$ cat config.mk
export PLATFORM = ihp-sg13g2
export DESIGN_NAME = scan_seq_139
export DESIGN_NICKNAME = d
export VERILOG_FILES = /design/src/rtl/scan_seq_139.sv
export SDC_FILE = /design/constraint.sdc
export NUM_CORES = 1
export LEC_CHECK = 0
export ABC_AREA = 1
export BUFFER_PORTS_ARGS = -buffer_cell sg13g2_buf_2
export CORE_ASPECT_RATIO = 0.9
export CORE_MARGIN = 20
export CORE_UTILIZATION = 40
export DETAILED_ROUTE_END_ITERATION = 10
export PLACE_DENSITY = 0.69
export SLEW_MARGIN = 20
export SYNTH_ARGS = -nofsm -noshare
export SYNTH_HDL_FRONTEND = slang
export SYNTH_SLANG_ARGS = --single-unit
$ cat constraint.sdc
create_clock -name CLK -period 1.2 [get_ports CLK]
set_input_delay 0 -clock CLK [delete_from_list [all_inputs] [get_ports CLK]]
set_output_delay 0 -clock CLK [all_outputs]
set_load 0.01 [all_outputs]
$ cat src/rtl/scan_seq_139.sv
// -----------------------------------------------------------------------------
// scan_seq_139
// Digit-scan sequencer for a 74x139-style 2-to-4 active-low decoder.
// Steps round-robin through four slots and skips slots whose MASK bit is
// clear. Each slot is a blanking interval (decoder disabled) followed by a
// drive interval. A/B therefore only move while G_L is high.
//
// Ports:
//   CLK        system clock, rising edge
//   RESET      synchronous active-high reset
//   EN         run enable, 0 forces idle
//   MASK[3:0]  slot enable, bit i = 1 scans slot i
//   G_L        decoder enable, active low (registered)
//   A, B       decoder selects, slot index LSB/MSB (registered)
//   SLOT_TICK  one-cycle pulse on each DRIVE->BLANK advance (registered)
//   ACTIVE     high while in BLANK or DRIVE (registered)
//
// state    | meaning
// ---------+---------------------------------------------------------------
// ST_IDLE  | stopped, decoder disabled, waiting for EN=1 and MASK!=0
// ST_BLANK | slot select settled, decoder disabled for BLANK cycles
// ST_DRIVE | decoder enabled until the slot's DIV cycles are used up
// -----------------------------------------------------------------------------
module scan_seq_139 #(
  parameter int CW    = 8,
  parameter int DIV   = 16,
  parameter int BLANK = 2
) (
  input  logic       CLK,
  input  logic       RESET,
  input  logic       EN,
  input  logic [3:0] MASK,
  output logic       G_L,
  output logic       A,
  output logic       B,
  output logic       SLOT_TICK,
  output logic       ACTIVE
);

  localparam logic [1:0] ST_IDLE  = 2'd0;
  localparam logic [1:0] ST_BLANK = 2'd1;
  localparam logic [1:0] ST_DRIVE = 2'd2;

  localparam logic [CW-1:0] C_BLANK_END = CW'(BLANK - 1);
  localparam logic [CW-1:0] C_SLOT_END  = CW'(DIV - 1);
  localparam logic [CW-1:0] C_ONE       = CW'(1);

  logic [1:0]    r_state;
  logic [1:0]    r_s;
  logic [CW-1:0] r_c;
  logic          r_gl;
  logic          r_tick;
  logic          r_active;

  logic [1:0]    w_state_nxt;
  logic [1:0]    w_s_nxt;
  logic [CW-1:0] w_c_nxt;
  logic          w_gl_nxt;
  logic          w_tick_nxt;
  logic [1:0]    w_first;
  logic [1:0]    w_next;
  logic          w_slot_on;

  assign w_slot_on = MASK[r_s];

  // Lowest set bit of MASK; iterating downward lets the lowest index win.
  always_comb begin
    w_first = 2'd0;
    for (int i = 3; i >= 0; i--) begin
      if (MASK[i]) w_first = 2'(i);
    end
  end

  // Next set bit searched cyclically from r_s+1. Offset 4 wraps back onto
  // r_s itself, covering the single-slot case; nearest offset wins.
  always_comb begin
    w_next = r_s;
    for (int i = 4; i >= 1; i--) begin
      if (MASK[r_s + 2'(i)]) w_next = r_s + 2'(i);
    end
  end

  always_comb begin
    w_state_nxt = r_state;
    w_s_nxt     = r_s;
    w_c_nxt     = r_c;
    w_gl_nxt    = r_gl;
    w_tick_nxt  = 1'b0;
    if (!EN) begin
      w_state_nxt = ST_IDLE;
      w_c_nxt     = '0;
      w_gl_nxt    = 1'b1;
    end else if (r_state != ST_IDLE && MASK == 4'd0) begin
      // S and C are left alone; a restart reloads both.
      w_state_nxt = ST_IDLE;
      w_gl_nxt    = 1'b1;
    end else begin
      case (r_state)
        ST_IDLE: begin
          if (MASK != 4'd0) begin
            w_state_nxt = ST_BLANK;
            w_s_nxt     = w_first;
            w_c_nxt     = '0;
            w_gl_nxt    = 1'b1;
          end
        end
        ST_BLANK: begin
          w_c_nxt = r_c + C_ONE;
          if (r_c == C_BLANK_END) begin
            w_state_nxt = ST_DRIVE;
            // A slot masked off during blanking never lights up.
            w_gl_nxt    = ~w_slot_on;
          end
        end
        ST_DRIVE: begin
          if (r_c == C_SLOT_END) begin
            w_state_nxt = ST_BLANK;
            w_c_nxt     = '0;
            w_s_nxt     = w_next;
            w_gl_nxt    = 1'b1;
            w_tick_nxt  = 1'b1;
          end else begin
            w_c_nxt  = r_c + C_ONE;
            // Once darkened by a mid-slot mask clear, stay dark to slot end.
            w_gl_nxt = r_gl | ~w_slot_on;
          end
        end
        default: begin
          w_state_nxt = ST_IDLE;
          w_gl_nxt    = 1'b1;
        end
      endcase
    end
  end

  always_ff @(posedge CLK) begin
    if (RESET) begin
      r_state  <= ST_IDLE;
      r_s      <= 2'd0;
      r_c      <= '0;
      r_gl     <= 1'b1;
      r_tick   <= 1'b0;
      r_active <= 1'b0;
    end else begin
      r_state  <= w_state_nxt;
      r_s      <= w_s_nxt;
      r_c      <= w_c_nxt;
      r_gl     <= w_gl_nxt;
      r_tick   <= w_tick_nxt;
      r_active <= (w_state_nxt != ST_IDLE);
    end
  end

  assign G_L       = r_gl;
  assign A         = r_s[0];
  assign B         = r_s[1];
  assign SLOT_TICK = r_tick;
  assign ACTIVE    = r_active;

endmodule

==> results.md, run 1 <==
- Global routing used 4.21% of the available tracks across all layers.
- The worst register-to-register path has a setup slack of between 100 and 150 ps.
- The ratio of routed vias to standard cells is approximately 5.2.
- The number of violations reported at the end of detailed-routing iteration 0 is 44.
- The number of warnings issued by yosys is 1.
- The internal cell power is 891 uW.
- The cell type contributing the most total cell area after synthesis is dfrbpq_1.
- The part of the total power dissipated in the clock network is 25.0%.
- In this run, synthesis produced a sequential element count of 15.
- The overall power is 1.10 mW.
- Yosys attributes the largest share of cell area to dfrbpq_1 (37%), nand2_1 (12%), inv_1 (7.8%).
- Adding up every negative setup slack in the final design gives 0 ps.
- After layout, the worst setup slack is 113 ps.
- Synthesis handed over a netlist of around 160 instances.
- The final setup violation count is 0.
- The final number of max-transition violations came to 0.
- Derived from the worst setup path, the maximum achievable clock frequency is 920 MHz.
- By count the netlist is led by nand2_1 (32), inv_1 (28), nor2_1 (17).
- The final worst-path cycle share is 90.6%.
- Summing every instance area after synthesis gives 1960 sq um.
- The peak fanout along the critical path is 7.
- Of the total power, combinational logic draws 11.9%.
- Of the synthesized area, sequential elements account for a little under two fifths.
- The max-fanout violation count is 0.
- The fraction of final layout cells with drive strength greater than 1 is about a fifth.
- Entering global routing, the biggest net connects 9 pins.
- The die covers 12100 sq um.
- The CTS tree is done.
- The final layout contains 204 nets.
- The routed via count is 1011.
- Dividing the detail-routed wire length by the instance count gives roughly 17 microns.
- For this run, design rule violations remaining after detail routing come to 0.
- The number of buffers inserted to repair setup after CTS is 0.
- Counting the buffers created by CTS gives 5.
- The via count of the first global-routing pass is about 1100.
- In the post-synthesis netlist, the cell with the most instances is nand2_1.
- The mean area per synthesized cell is between 10 and 15 sq um.
- For this run, the share of the core covered by cells in the final layout is 50.3%.
- For this design the ratio of total power to cell area is 494 nW/um^2.
- The initial antenna violation count is 0.
- In the final routing, the length of wire on Metal2 measures 1.65 mm.
- The count of port buffers added during placement is 11.
- The first-pass GRT wire length is 5.58 mm.
- The root buffer cell chosen for the clock tree is buf_4.
- Detailed placement ended at an HPWL of approximately 2.7 mm.
- The share of Yosys cell area claimed by the top area cell type is 37.4%.
- The initial utilization of the core area, before any placement, comes to 44.2%.
- Signal routing reaches up to Metal4.
- The floorplan die height is 106 microns.
- The worst setup path is of the reg -> reg kind.
- The count of hold-fix buffers inserted at cts is 0.
- The unique cell type count in the Yosys netlist is 22.
- The antenna cell count is 0.
- In the synthesized netlist the dominant register cell turns out to be dfrbpq_1.
- The total number of tap cells is 0.
- The worst path needs 1090 ps of the cycle, external delays included.
- Counting every sink on the clock net gives 15.
- The clock arrives with 4.79 ps of skew.
- The routed design uses 1.55 mm of Metal3 wire.
- Clock latency on the worst-skew pair, taken at its later pin, is 180 ps.
- The part of the total power dissipated in sequential elements is 63.2%.
- Before CTS, the worst setup slack after placement is 131 ps.
- The clock passes through at most 2 buffers.
- The maximum VDD drop is between 3000 and 4000 uV.
- The final hold violation count is 0.
- The remaining global-route overflow is 0.
- Setup repair after global routing left no endpoint under its margin.
- The total length of routed wires is roughly 3.2 mm.
- Of the total power, the share spent switching nets is 19.3%.
- The number of gates resized after cts is 0.
- The type of element launching the critical path is a flop.
- The static leakage is 145 nW.
- The sort of element at the end of the critical path is a flop.
- For the worst setup path, the data required time is about 1300 ps.
- In this run the number of H-tree levels came out at 2.
- In this run the power spent charging and discharging nets is ~210 uW.
- The die boundary width is about 110 microns.
- The routability-driven placement congestion ratio is 0.481.
- The count of nets left with antenna violations once routing finished came out at 0.
- Max-cap violations in this run came to 0.
- The total area inside the core boundary comes to 4440 sq um.
- Compared with the post-synthesis result, the final layout area differs by 13.7%.
- The number of detailed-routing iterations run before antenna repair is 4.
- The clock-pin transition on the worst setup and hold timing paths is 40 ps.
- The worst pin sits at a relative slew slack of 86.7%.
- The min-delay analysis places its worst path in the category in -> reg.
- The pin slew with the least headroom to its limit is ~330 ps.
- The Metal4 layer wire length in the routed design is 42 microns.
- The run finished with clean final reports.
- At the worst endpoint, the arrival time is 1150 ps.
- The top-level I/O count is 12.
- The number of standard-cell rows in the floorplan is 16.
[placed cells by master (no fill, tap or decap), types with 7 or more instances in the layout]
cell	n
buf_2	11
a21oi_1	12
nor2_1	16
nand3_1	10
tiehi	15
nand2_1	32
nor2_2	10
dfrbpq_1	14
o21ai_1	9
nand2_2	7
inv_1	29
[state kept, by name, summed over array words and instances, names as in the netlist]
| name | cells |
|---|---|
| r_state | 2 |
| ACTIVE | 1 |
| r_s | 2 |
| G_L | 1 |
| SLOT_TICK | 1 |
| r_c | 8 |
[layout make-up]
cell class / instances / area [sq um]
inverters: 31 / 178
multi-input cells: 115 / 1010
repair buffers: 14 / 122
fillers: 275 / 2210
tie cells: 15 / 109
clock buffers: 5 / 72.6
clock inverters: 1 / 5.44
flip-flops and latches: 15 / 737
[layer usage]
metal,vias up,GRT usage [%]
Metal5,-,0
Metal4,0,0
Metal3,13,7.24
Metal2,429,9.92
Metal1,569,-
[path summary, 6_finish.rpt]
| kind | startpoint | endpoint | cells after the start |
|---|---|---|---|
| worst min register to register | r_c[4] | r_c[4] | 2 |
| worst max register to register | r_state[0] | r_c[7] | 7 |
| worst max-delay path | r_state[0] | r_c[7] | 7 |
| worst min-delay path | RESET | r_s[0] | 4 |
[critical path, stage by stage (launching register included)]
cell	delay, ps
dfrbpq_1	230
inv_1	50
o21ai_1	280
nor2_2	180
nand2_2	70
nand2_2	60
nand2_1	50
a21oi_1	50
[metrics by stage]
stage	std cells	hold WS, ps	cell area [sq um]
2_1_floorplan	178	120	2070
3_3_place_gp	190	205	2150
3_5_place_dp	190	204	2150
4_1_cts	196	7.54	2230
5_1_grt	196	12.4	2230
6_report	196	9.45	2230
[cells by family after synthesis]
kind of cell,synth area share (%)
AO/OA/AOI/OAI,12.5
XOR/XNOR,0.739
buffers and inverters,11.0
flip-flops,37.4
other,0.369
AND/OR/NAND/NOR,38.0
[power groups by stage]
stage | registers, mW | clock network [mW] | logic [mW]
3_5_place_dp | 0.703 | 0 | 0.129
4_1_cts | 0.696 | 0.283 | 0.130
5_1_grt | 0.698 | 0.304 | 0.151
2_1_floorplan | 0.700 | 0 | 0.102
3_3_place_gp | 0.703 | 0 | 0.126
6_report | 0.697 | 0.276 | 0.131
(Power assumes the default switching activity.)
==> run 2, diff against run 1 <==
--- a/config.mk
+++ b/config.mk
@@ -12,6 +12,7 @@
 export CORE_UTILIZATION = 40
 export DETAILED_ROUTE_END_ITERATION = 10
 export PLACE_DENSITY = 0.69
+export SETUP_SLACK_MARGIN = 0.15
 export SLEW_MARGIN = 20
 export SYNTH_ARGS = -nofsm -noshare
 export SYNTH_HDL_FRONTEND = slang
==> results.md, run 2 (same netlist as run 1, synthesis figures left out) <==
- The Metal4 layer wire length in the routed design came to 142 microns (+240%).
- The antenna cell count was 0 (unchanged).
- The number of standard-cell rows in the floorplan came to 16 (unchanged).
- The worst setup skew after layout is 4.17 ps (-0.620 ps).
- The count of filler cells inserted in the layout is 276 (+0.36%).
- The area of the die is 12100 sq um (unchanged).
- The H-tree level count is 2 (unchanged).
- The final worst-path cycle share is 86.8% (-3.8 points).
- Setup repair after global routing could not meet its margin everywhere.
- The final number of max-transition violations came to 0 (unchanged).
- The number of violations reported at the end of detailed-routing iteration 0 was 74 (+68%).
- The clock-pin transition on the worst setup and hold timing paths came to 40 ps (about the same).
- The count of buffering cells on the critical path with inverters included is 1 (unchanged).
- The die boundary width is 114 microns (unchanged).
- The number of detailed-routing iterations run before antenna repair is 4 (unchanged).
- Among the stages of the critical path, the cell type that occurs most often is nand2_2.
- The global router's overall resource usage came to 4.24% (+0.026 points).
- The master of the slowest instance on the critical path is dfrbpq_2.
- The max-fanout violation count is 0 (unchanged).
- The initial antenna violation count is 0 (unchanged).
- The sort of element at the end of the critical path is a flop.
- The area inside the core boundary is 4440 sq um (unchanged).
- The worst stage delay on the critical path is 200 ps (-80 ps).
- The via count of the first global-routing pass was 1060 (+0.57%).
- The routed length on Metal2 is 1.80 mm (+9.1%).
- The kind of critical path is reg -> reg.
- The family with the most delay on the worst path is simple AND/OR/NAND/NOR gates.
- The reg2reg setup slack is 160 ps (+50 ps).
- The power density relative to cell area is 475 nW/um^2 (-3.9%).
- The final hold violation count was 0 (unchanged).
- The footprint of the multi-input gates is 1050 sq um (+4.0%).
- The footprint of the flip-flops and latches was 746 sq um (+1.2%).
- The clock latency reported for the late side of the worst-skew pair is 180 ps (about the same).
- The post-route worst hold slack is 27.3 ps (+17.8 ps).
- The clock period minus final worst setup slack is 1040 ps (-45.8 ps).
- The count of port buffers added during placement came to 11 (unchanged).
- The required time reported for the critical path endpoint is 1260 ps (about the same).
- The routability-driven placement congestion ratio is 0.481 (unchanged).
- The register name with the most flops is r_c.
- The total clock buffers created by CTS was 5 (unchanged).
- The peak fanout along the critical path is 4 (-3).
- The flow ran to the end, and the final reports show no timing, DRC or antenna violations.
- The detailed placement HPWL is 2.67 mm (unchanged).
- The floorplan die height is 106 microns (unchanged).
- The routed wirelength normalized by instance count was 17.2 microns (+3.9%).
- The maximum number of pins on one net before global-route repair is 9 (unchanged).
- The worst path arrival time is 1100 ps (-50 ps).
- The library cell used as clock root buffer is buf_4.
- In the final layout, the registers with the most flip-flops are r_c x8, r_s x2, r_state x2.
- The initial standard-cell utilization of the core is 44.2% (unchanged).
- The count of hold-fix buffers inserted at cts is 0 (unchanged).
- The number of flip-flops under the largest register name was 8 (unchanged).
- The top-level I/O count is 12 (unchanged).
- The worst-case headroom to the max-slew limit was 91.8% (+5.1 points).
- In the layout the commonest cells are inv_1 (28), nand2_1 (23), nand2_2 (16).
- The DRC violations left came to 0 (unchanged).
- The setup TNS is 0 ps (unchanged).
- The static leakage came to 138 nW (-5.3%).
- The total length of routed wires is 3.54 mm (+9.2%).
- The number of maximum-capacitance constraint violations is 0 (unchanged).
- The post-layout worst setup margin was 158 ps (+45.8 ps).
- The final setup violation count is 0 (unchanged).
- The fraction of final layout cells with drive strength greater than 1 is 27.2% (+7.8 points).
- The routed via count came to 1105 (+9.3%).
- The CTS tree is done.
- The most common cell after layout, fill and taps aside is inv_1.
- STA classifies the critical path startpoint as a flop.
- The total number of tap cells is 0 (unchanged).
- The remaining antenna violation count is 0 (unchanged).
- The highest layer used for signal routing is Metal4.
- The wire length on Metal3 came to 1.60 mm (+3.1%).
- The placement-stage worst setup slack is 131 ps (unchanged).
- The net total in the final layout came to 214 (+4.9%).
- The area growth from synthesis to final layout is 20.0%.
- The remaining global-route overflow is 0 (unchanged).
- The min-delay analysis places its worst path in the category in -> reg.
- The maximum count of clock buffers along a single path was 2 (unchanged).
- The signal on the critical path passes through nand2_2, nor3_2, nand2_2, nand2_2, nand2_2, nor2_2, buf_1, o21ai_1, nor2b_1.
- The number of sinks handled by clock tree synthesis was 15 (unchanged).
- The maximum VDD drop came to 3420 uV (+10%).
- The first-pass GRT wire length is 5.62 mm (+0.65%).
- The ratio of routed vias to standard cells came to 5.36 (+4.0%).
- The fmax came to 960 MHz (+4.4%).
- The pin slew with the least headroom to its limit came to 204 ps (-128 ps).
-- run 2: changes by cell type in the layout (fill, tap and decap cells not counted), moves of 5 or more --
cell and change:
buf_1 +9, nand2_1 -9, nand2_2 +9, dfrbpq_1 -5, dfrbpq_2 +5
-- run 2: worst paths after layout --
kind,startpoint,endpoint,depth (start not counted)
worst min-delay path,RESET,r_s[0],4
worst max-delay path,r_c[0],r_s[1],9
worst max register to register,r_c[0],r_s[1],9
worst min register to register,r_c[4],r_c[4],2
-- run 2: metrics by stage --
stage | power [mW] | instance area, sq um | utilization, % | instances
after floorplan | 0.802 | 2070 | - | 178
after global placement | 0.830 | 2150 | 48.4 | 190
after detailed placement | 0.833 | 2150 | 48.4 | 190
after CTS | 1.11 | 2250 | 50.6 | 198
after global routing | 1.17 | 2360 | 53.1 | 206
final | 1.12 | 2360 | 53.1 | 206
-- run 2: where the power goes --
part	internal, mW	switching, mW
clock network	0.155	0.119
registers	0.688	0.0111
logic	0.0573	0.0891
total	0.901	0.219
-- run 2: worst reg2reg max path, stage by stage (launching register included) --
cell and delay (ps):
dfrbpq_2 200, nand2_2 80, nor3_2 160, nand2_2 90
nand2_2 50, nand2_2 50, nor2_2 90, buf_1 90
o21ai_1 60, nor2b_1 50
-- run 2: timing repair --
item,4_1_cts,5_1_grt
pin swaps,1,10
setup buffers,2,8
resized for setup,1,18
setup endpoints to repair,1,8
-- run 2: final cells by class --
type	instances	share of cell area [%]
Sequential cell	15	31.6
Clock inverter	1	0.231
Multi-Input combinational cell	115	44.5
Tie cell	15	4.62
Clock buffer	5	3.08
Timing Repair Buffer	24	8.31
Inverter	31	7.62
-- run 2: per-layer routing --
metal | global-route usage, % | vias to the layer above
Metal5 | 0 | -
Metal4 | 0 | 0
Metal3 | 7.27 | 31
Metal2 | 10.0 | 481
Metal1 | - | 593
==> run 3, diff against run 2 <==
--- a/config.mk
+++ b/config.mk
@@ -11,9 +11,8 @@
 export CORE_MARGIN = 20
 export CORE_UTILIZATION = 40
 export DETAILED_ROUTE_END_ITERATION = 10
-export PLACE_DENSITY = 0.69
+export PLACE_DENSITY_LB_ADDON = 0.12
 export SETUP_SLACK_MARGIN = 0.15
-export SLEW_MARGIN = 20
 export SYNTH_ARGS = -nofsm -noshare
 export SYNTH_HDL_FRONTEND = slang
 export SYNTH_SLANG_ARGS = --single-unit
==> results.md, run 3 (same netlist as run 1, synthesis figures left out) <==
- The post-route worst hold slack came to 22.2 ps (-5.02 ps).
- The area inside the core boundary came to 4440 sq um (unchanged).
- The number of detailed-routing iterations run before antenna repair is 4 (unchanged).
- The worst stage delay on the critical path is 210 ps (about the same).
- In this run the worst hold path is classified as in -> reg.
- The remaining antenna violation count is 0 (unchanged).
- The number of standard-cell rows in the floorplan is 16 (unchanged).
- The peak fanout along the critical path was 4 (unchanged).
- The worst setup skew after layout was 5.33 ps (+1.17 ps).
- The clock latency reported for the late side of the worst-skew pair is 190 ps (about the same).
- The family with the most delay on the worst path is simple AND/OR/NAND/NOR gates.
- The top-level I/O count is 12 (unchanged).
- The type of element launching the critical path is a flop.
- The worst path arrival time was 1080 ps (-20 ps).
- The critical path is of the reg -> reg type.
- The setup TNS is 0 ps (unchanged).
- Counting stages on the worst path, the most repeated cell is nand2_2.
- The antenna cell count came to 0 (unchanged).
- The H-tree level count was 2 (unchanged).
- The count of port buffers added during placement came to 11 (unchanged).
- Walking the worst path, the cells encountered are nand2_2, nor3_2, nand2_2, nand2_2, nand2_2, nor2_2, nand2_1, nand2_1, nand2_1, nor2b_1.
- The ratio of routed vias to standard cells is 5.08 (-5.3%).
- The fmax is 980 MHz (+2.1%).
- The count of buffering cells on the critical path with inverters included is 0 (-1).
- The final hold violation count is 0 (unchanged).
- The number of violations reported at the end of detailed-routing iteration 0 is 57 (-23%).
- Setup repair after global routing could not meet its margin everywhere.
- Ranked by flip-flop count, first place goes to r_c.
- The via count of the first global-routing pass is 1044 (-1.5%).
- The remaining global-route overflow is 0 (unchanged).
- The area of the die is 12100 sq um (unchanged).
- In the final layout, the registers with the most flip-flops are r_c x8, r_s x2, r_state x2.
- The area growth from synthesis to final layout is 20.4%.
- The clock-pin transition on the worst setup and hold timing paths came to 40 ps (about the same).
- The pin slew with the least headroom to its limit came to 254 ps (+49.7 ps).
- The run finished with clean final reports.
- The fraction of final layout cells with drive strength greater than 1 came to 23.9% (-3.3 points).
- The final worst-path cycle share is 85.0% (-1.8 points).
- The initial antenna violation count came to 0 (unchanged).
- The worst-case headroom to the max-slew limit came to 89.9% (-2.0 points).
- The footprint of the flip-flops and latches is 744 sq um (-0.24%).
- The number of flip-flops under the largest register name is 8 (unchanged).
- The first-pass GRT wire length is 5.82 mm (+3.7%).
- The total clock buffers created by CTS is 5 (unchanged).
- The maximum number of pins on one net before global-route repair was 9 (unchanged).
- The library cells used most frequently in the layout, excluding fill and tap cells, are inv_1 (28), nand2_1 (27), nor2_1 (17).
- The floorplan die height came to 106 microns (unchanged).
- The count of filler cells inserted in the layout is 286 (+3.6%).
- On the critical path, the stage with the largest delay is an instance of dfrbpq_2.
- The net total in the final layout is 217 (+1.4%).
- The static leakage is 134 nW (-2.9%).
- The total number of tap cells came to 0 (unchanged).
- The sort of element at the end of the critical path is a flop.
- The number of maximum-capacitance constraint violations came to 0 (unchanged).
- The detailed placement HPWL is 2.66 mm (-0.41%).
- The DRC violations left is 0 (unchanged).
- The number of sinks handled by clock tree synthesis is 15 (unchanged).
- The global router's overall resource usage was 4.39% (+0.16 points).
- The die boundary width came to 114 microns (unchanged).
- The routed via count came to 1062 (-3.9%).
- The tree is rooted in a buf_4.
- The total length of routed wires came to 3.54 mm (+0.20%).
- The maximum count of clock buffers along a single path is 2 (unchanged).
- The footprint of the multi-input gates is 1040 sq um (-1.2%).
- The final setup violation count came to 0 (unchanged).
- The power density relative to cell area was 473 nW/um^2 (-0.34%).
- The routability-driven placement congestion ratio came to 0.482 (+0.29%).
- The final number of max-transition violations is 0 (unchanged).
- The maximum VDD drop is 6140 uV (+79%).
- The max-fanout violation count came to 0 (unchanged).
- The most common cell after layout, fill and taps aside is inv_1.
- The clock period minus final worst setup slack is 1020 ps (-21.4 ps).
- The required time reported for the critical path endpoint is 1260 ps (about the same).
- TritonCTS built the clock tree.
- The routed wirelength normalized by instance count is 17.0 microns (-1.2%).
- The initial standard-cell utilization of the core came to 44.2% (unchanged).
run 3: cell count changes in the layout (fill, tap and decap cells not counted), moves of 2 or more:
cell	change
nor2_2	-2
nand2_2	-4
buf_1	+3
nand2_1	+4
nor2_1	+2
run 3: path summary, 6_finish.rpt:
check,startpoint,end,slack [ps],depth (start not counted)
setup / recovery,r_c[0],r_s[0],180,10
hold / removal,RESET,r_s[0],20,4
setup reg to reg,r_c[0],r_s[0],180,10
hold reg to reg,r_c[7],r_c[7],310,2
run 3: metrics by stage:
step / utilization [%] / instance area, sq um / setup slack [ps] / power, mW / cells
2_1_floorplan: - / 2070 / 266 / 0.802 / 178
3_3_place_gp: 48.4 / 2150 / 158 / 0.831 / 190
3_5_place_dp: 48.4 / 2150 / 136 / 0.834 / 190
4_1_cts: 51.2 / 2270 / 154 / 1.12 / 201
5_1_grt: 53.3 / 2370 / 89.0 / 1.17 / 209
6_report: 53.3 / 2370 / 180 / 1.12 / 209
run 3: cell type report:
| cell class | instances | share of cell area [%] |
|---|---|---|
| multi-input cells | 115 | 43.9 |
| clock buffers | 5 | 3.07 |
| repair buffers | 27 | 9.20 |
| clock inverters | 1 | 0.230 |
| inverters | 31 | 7.59 |
| tie cells | 15 | 4.60 |
| flip-flops and latches | 15 | 31.4 |
run 3: worst reg2reg max path: stages (launching register included):
cell	delay [ps]
dfrbpq_2	210
nand2_2	60
nor3_2	160
nand2_2	90
nand2_2	50
nand2_2	50
nor2_2	80
nand2_1	60
nand2_1	40
nand2_1	50
nor2b_1	50
run 3: timing repair:
| action | in CTS | in global routing |
|---|---|---|
| setup endpoints to repair | 1 | 11 |
| gates resized for setup | 4 | 9 |
| setup buffers | 5 | 8 |
| pin swaps | 1 | 9 |
| hold buffers | 0 | 0 |
run 3: power breakdown:
| part | internal, mW | total (mW) | switching [mW] |
|---|---|---|---|
| combinational | 0.0525 | 0.139 | 0.0868 |
| sequential | 0.688 | 0.699 | 0.0112 |
| clock | 0.155 | 0.280 | 0.125 |
run 3: metal layers:
metal	vias up	wire length [microns]	global-route usage, %
Metal3	10	1550	7.02
Metal2	451	1970	11.1
Metal4	0	23	0
Metal5	-	0	0
Metal1	601	-	-
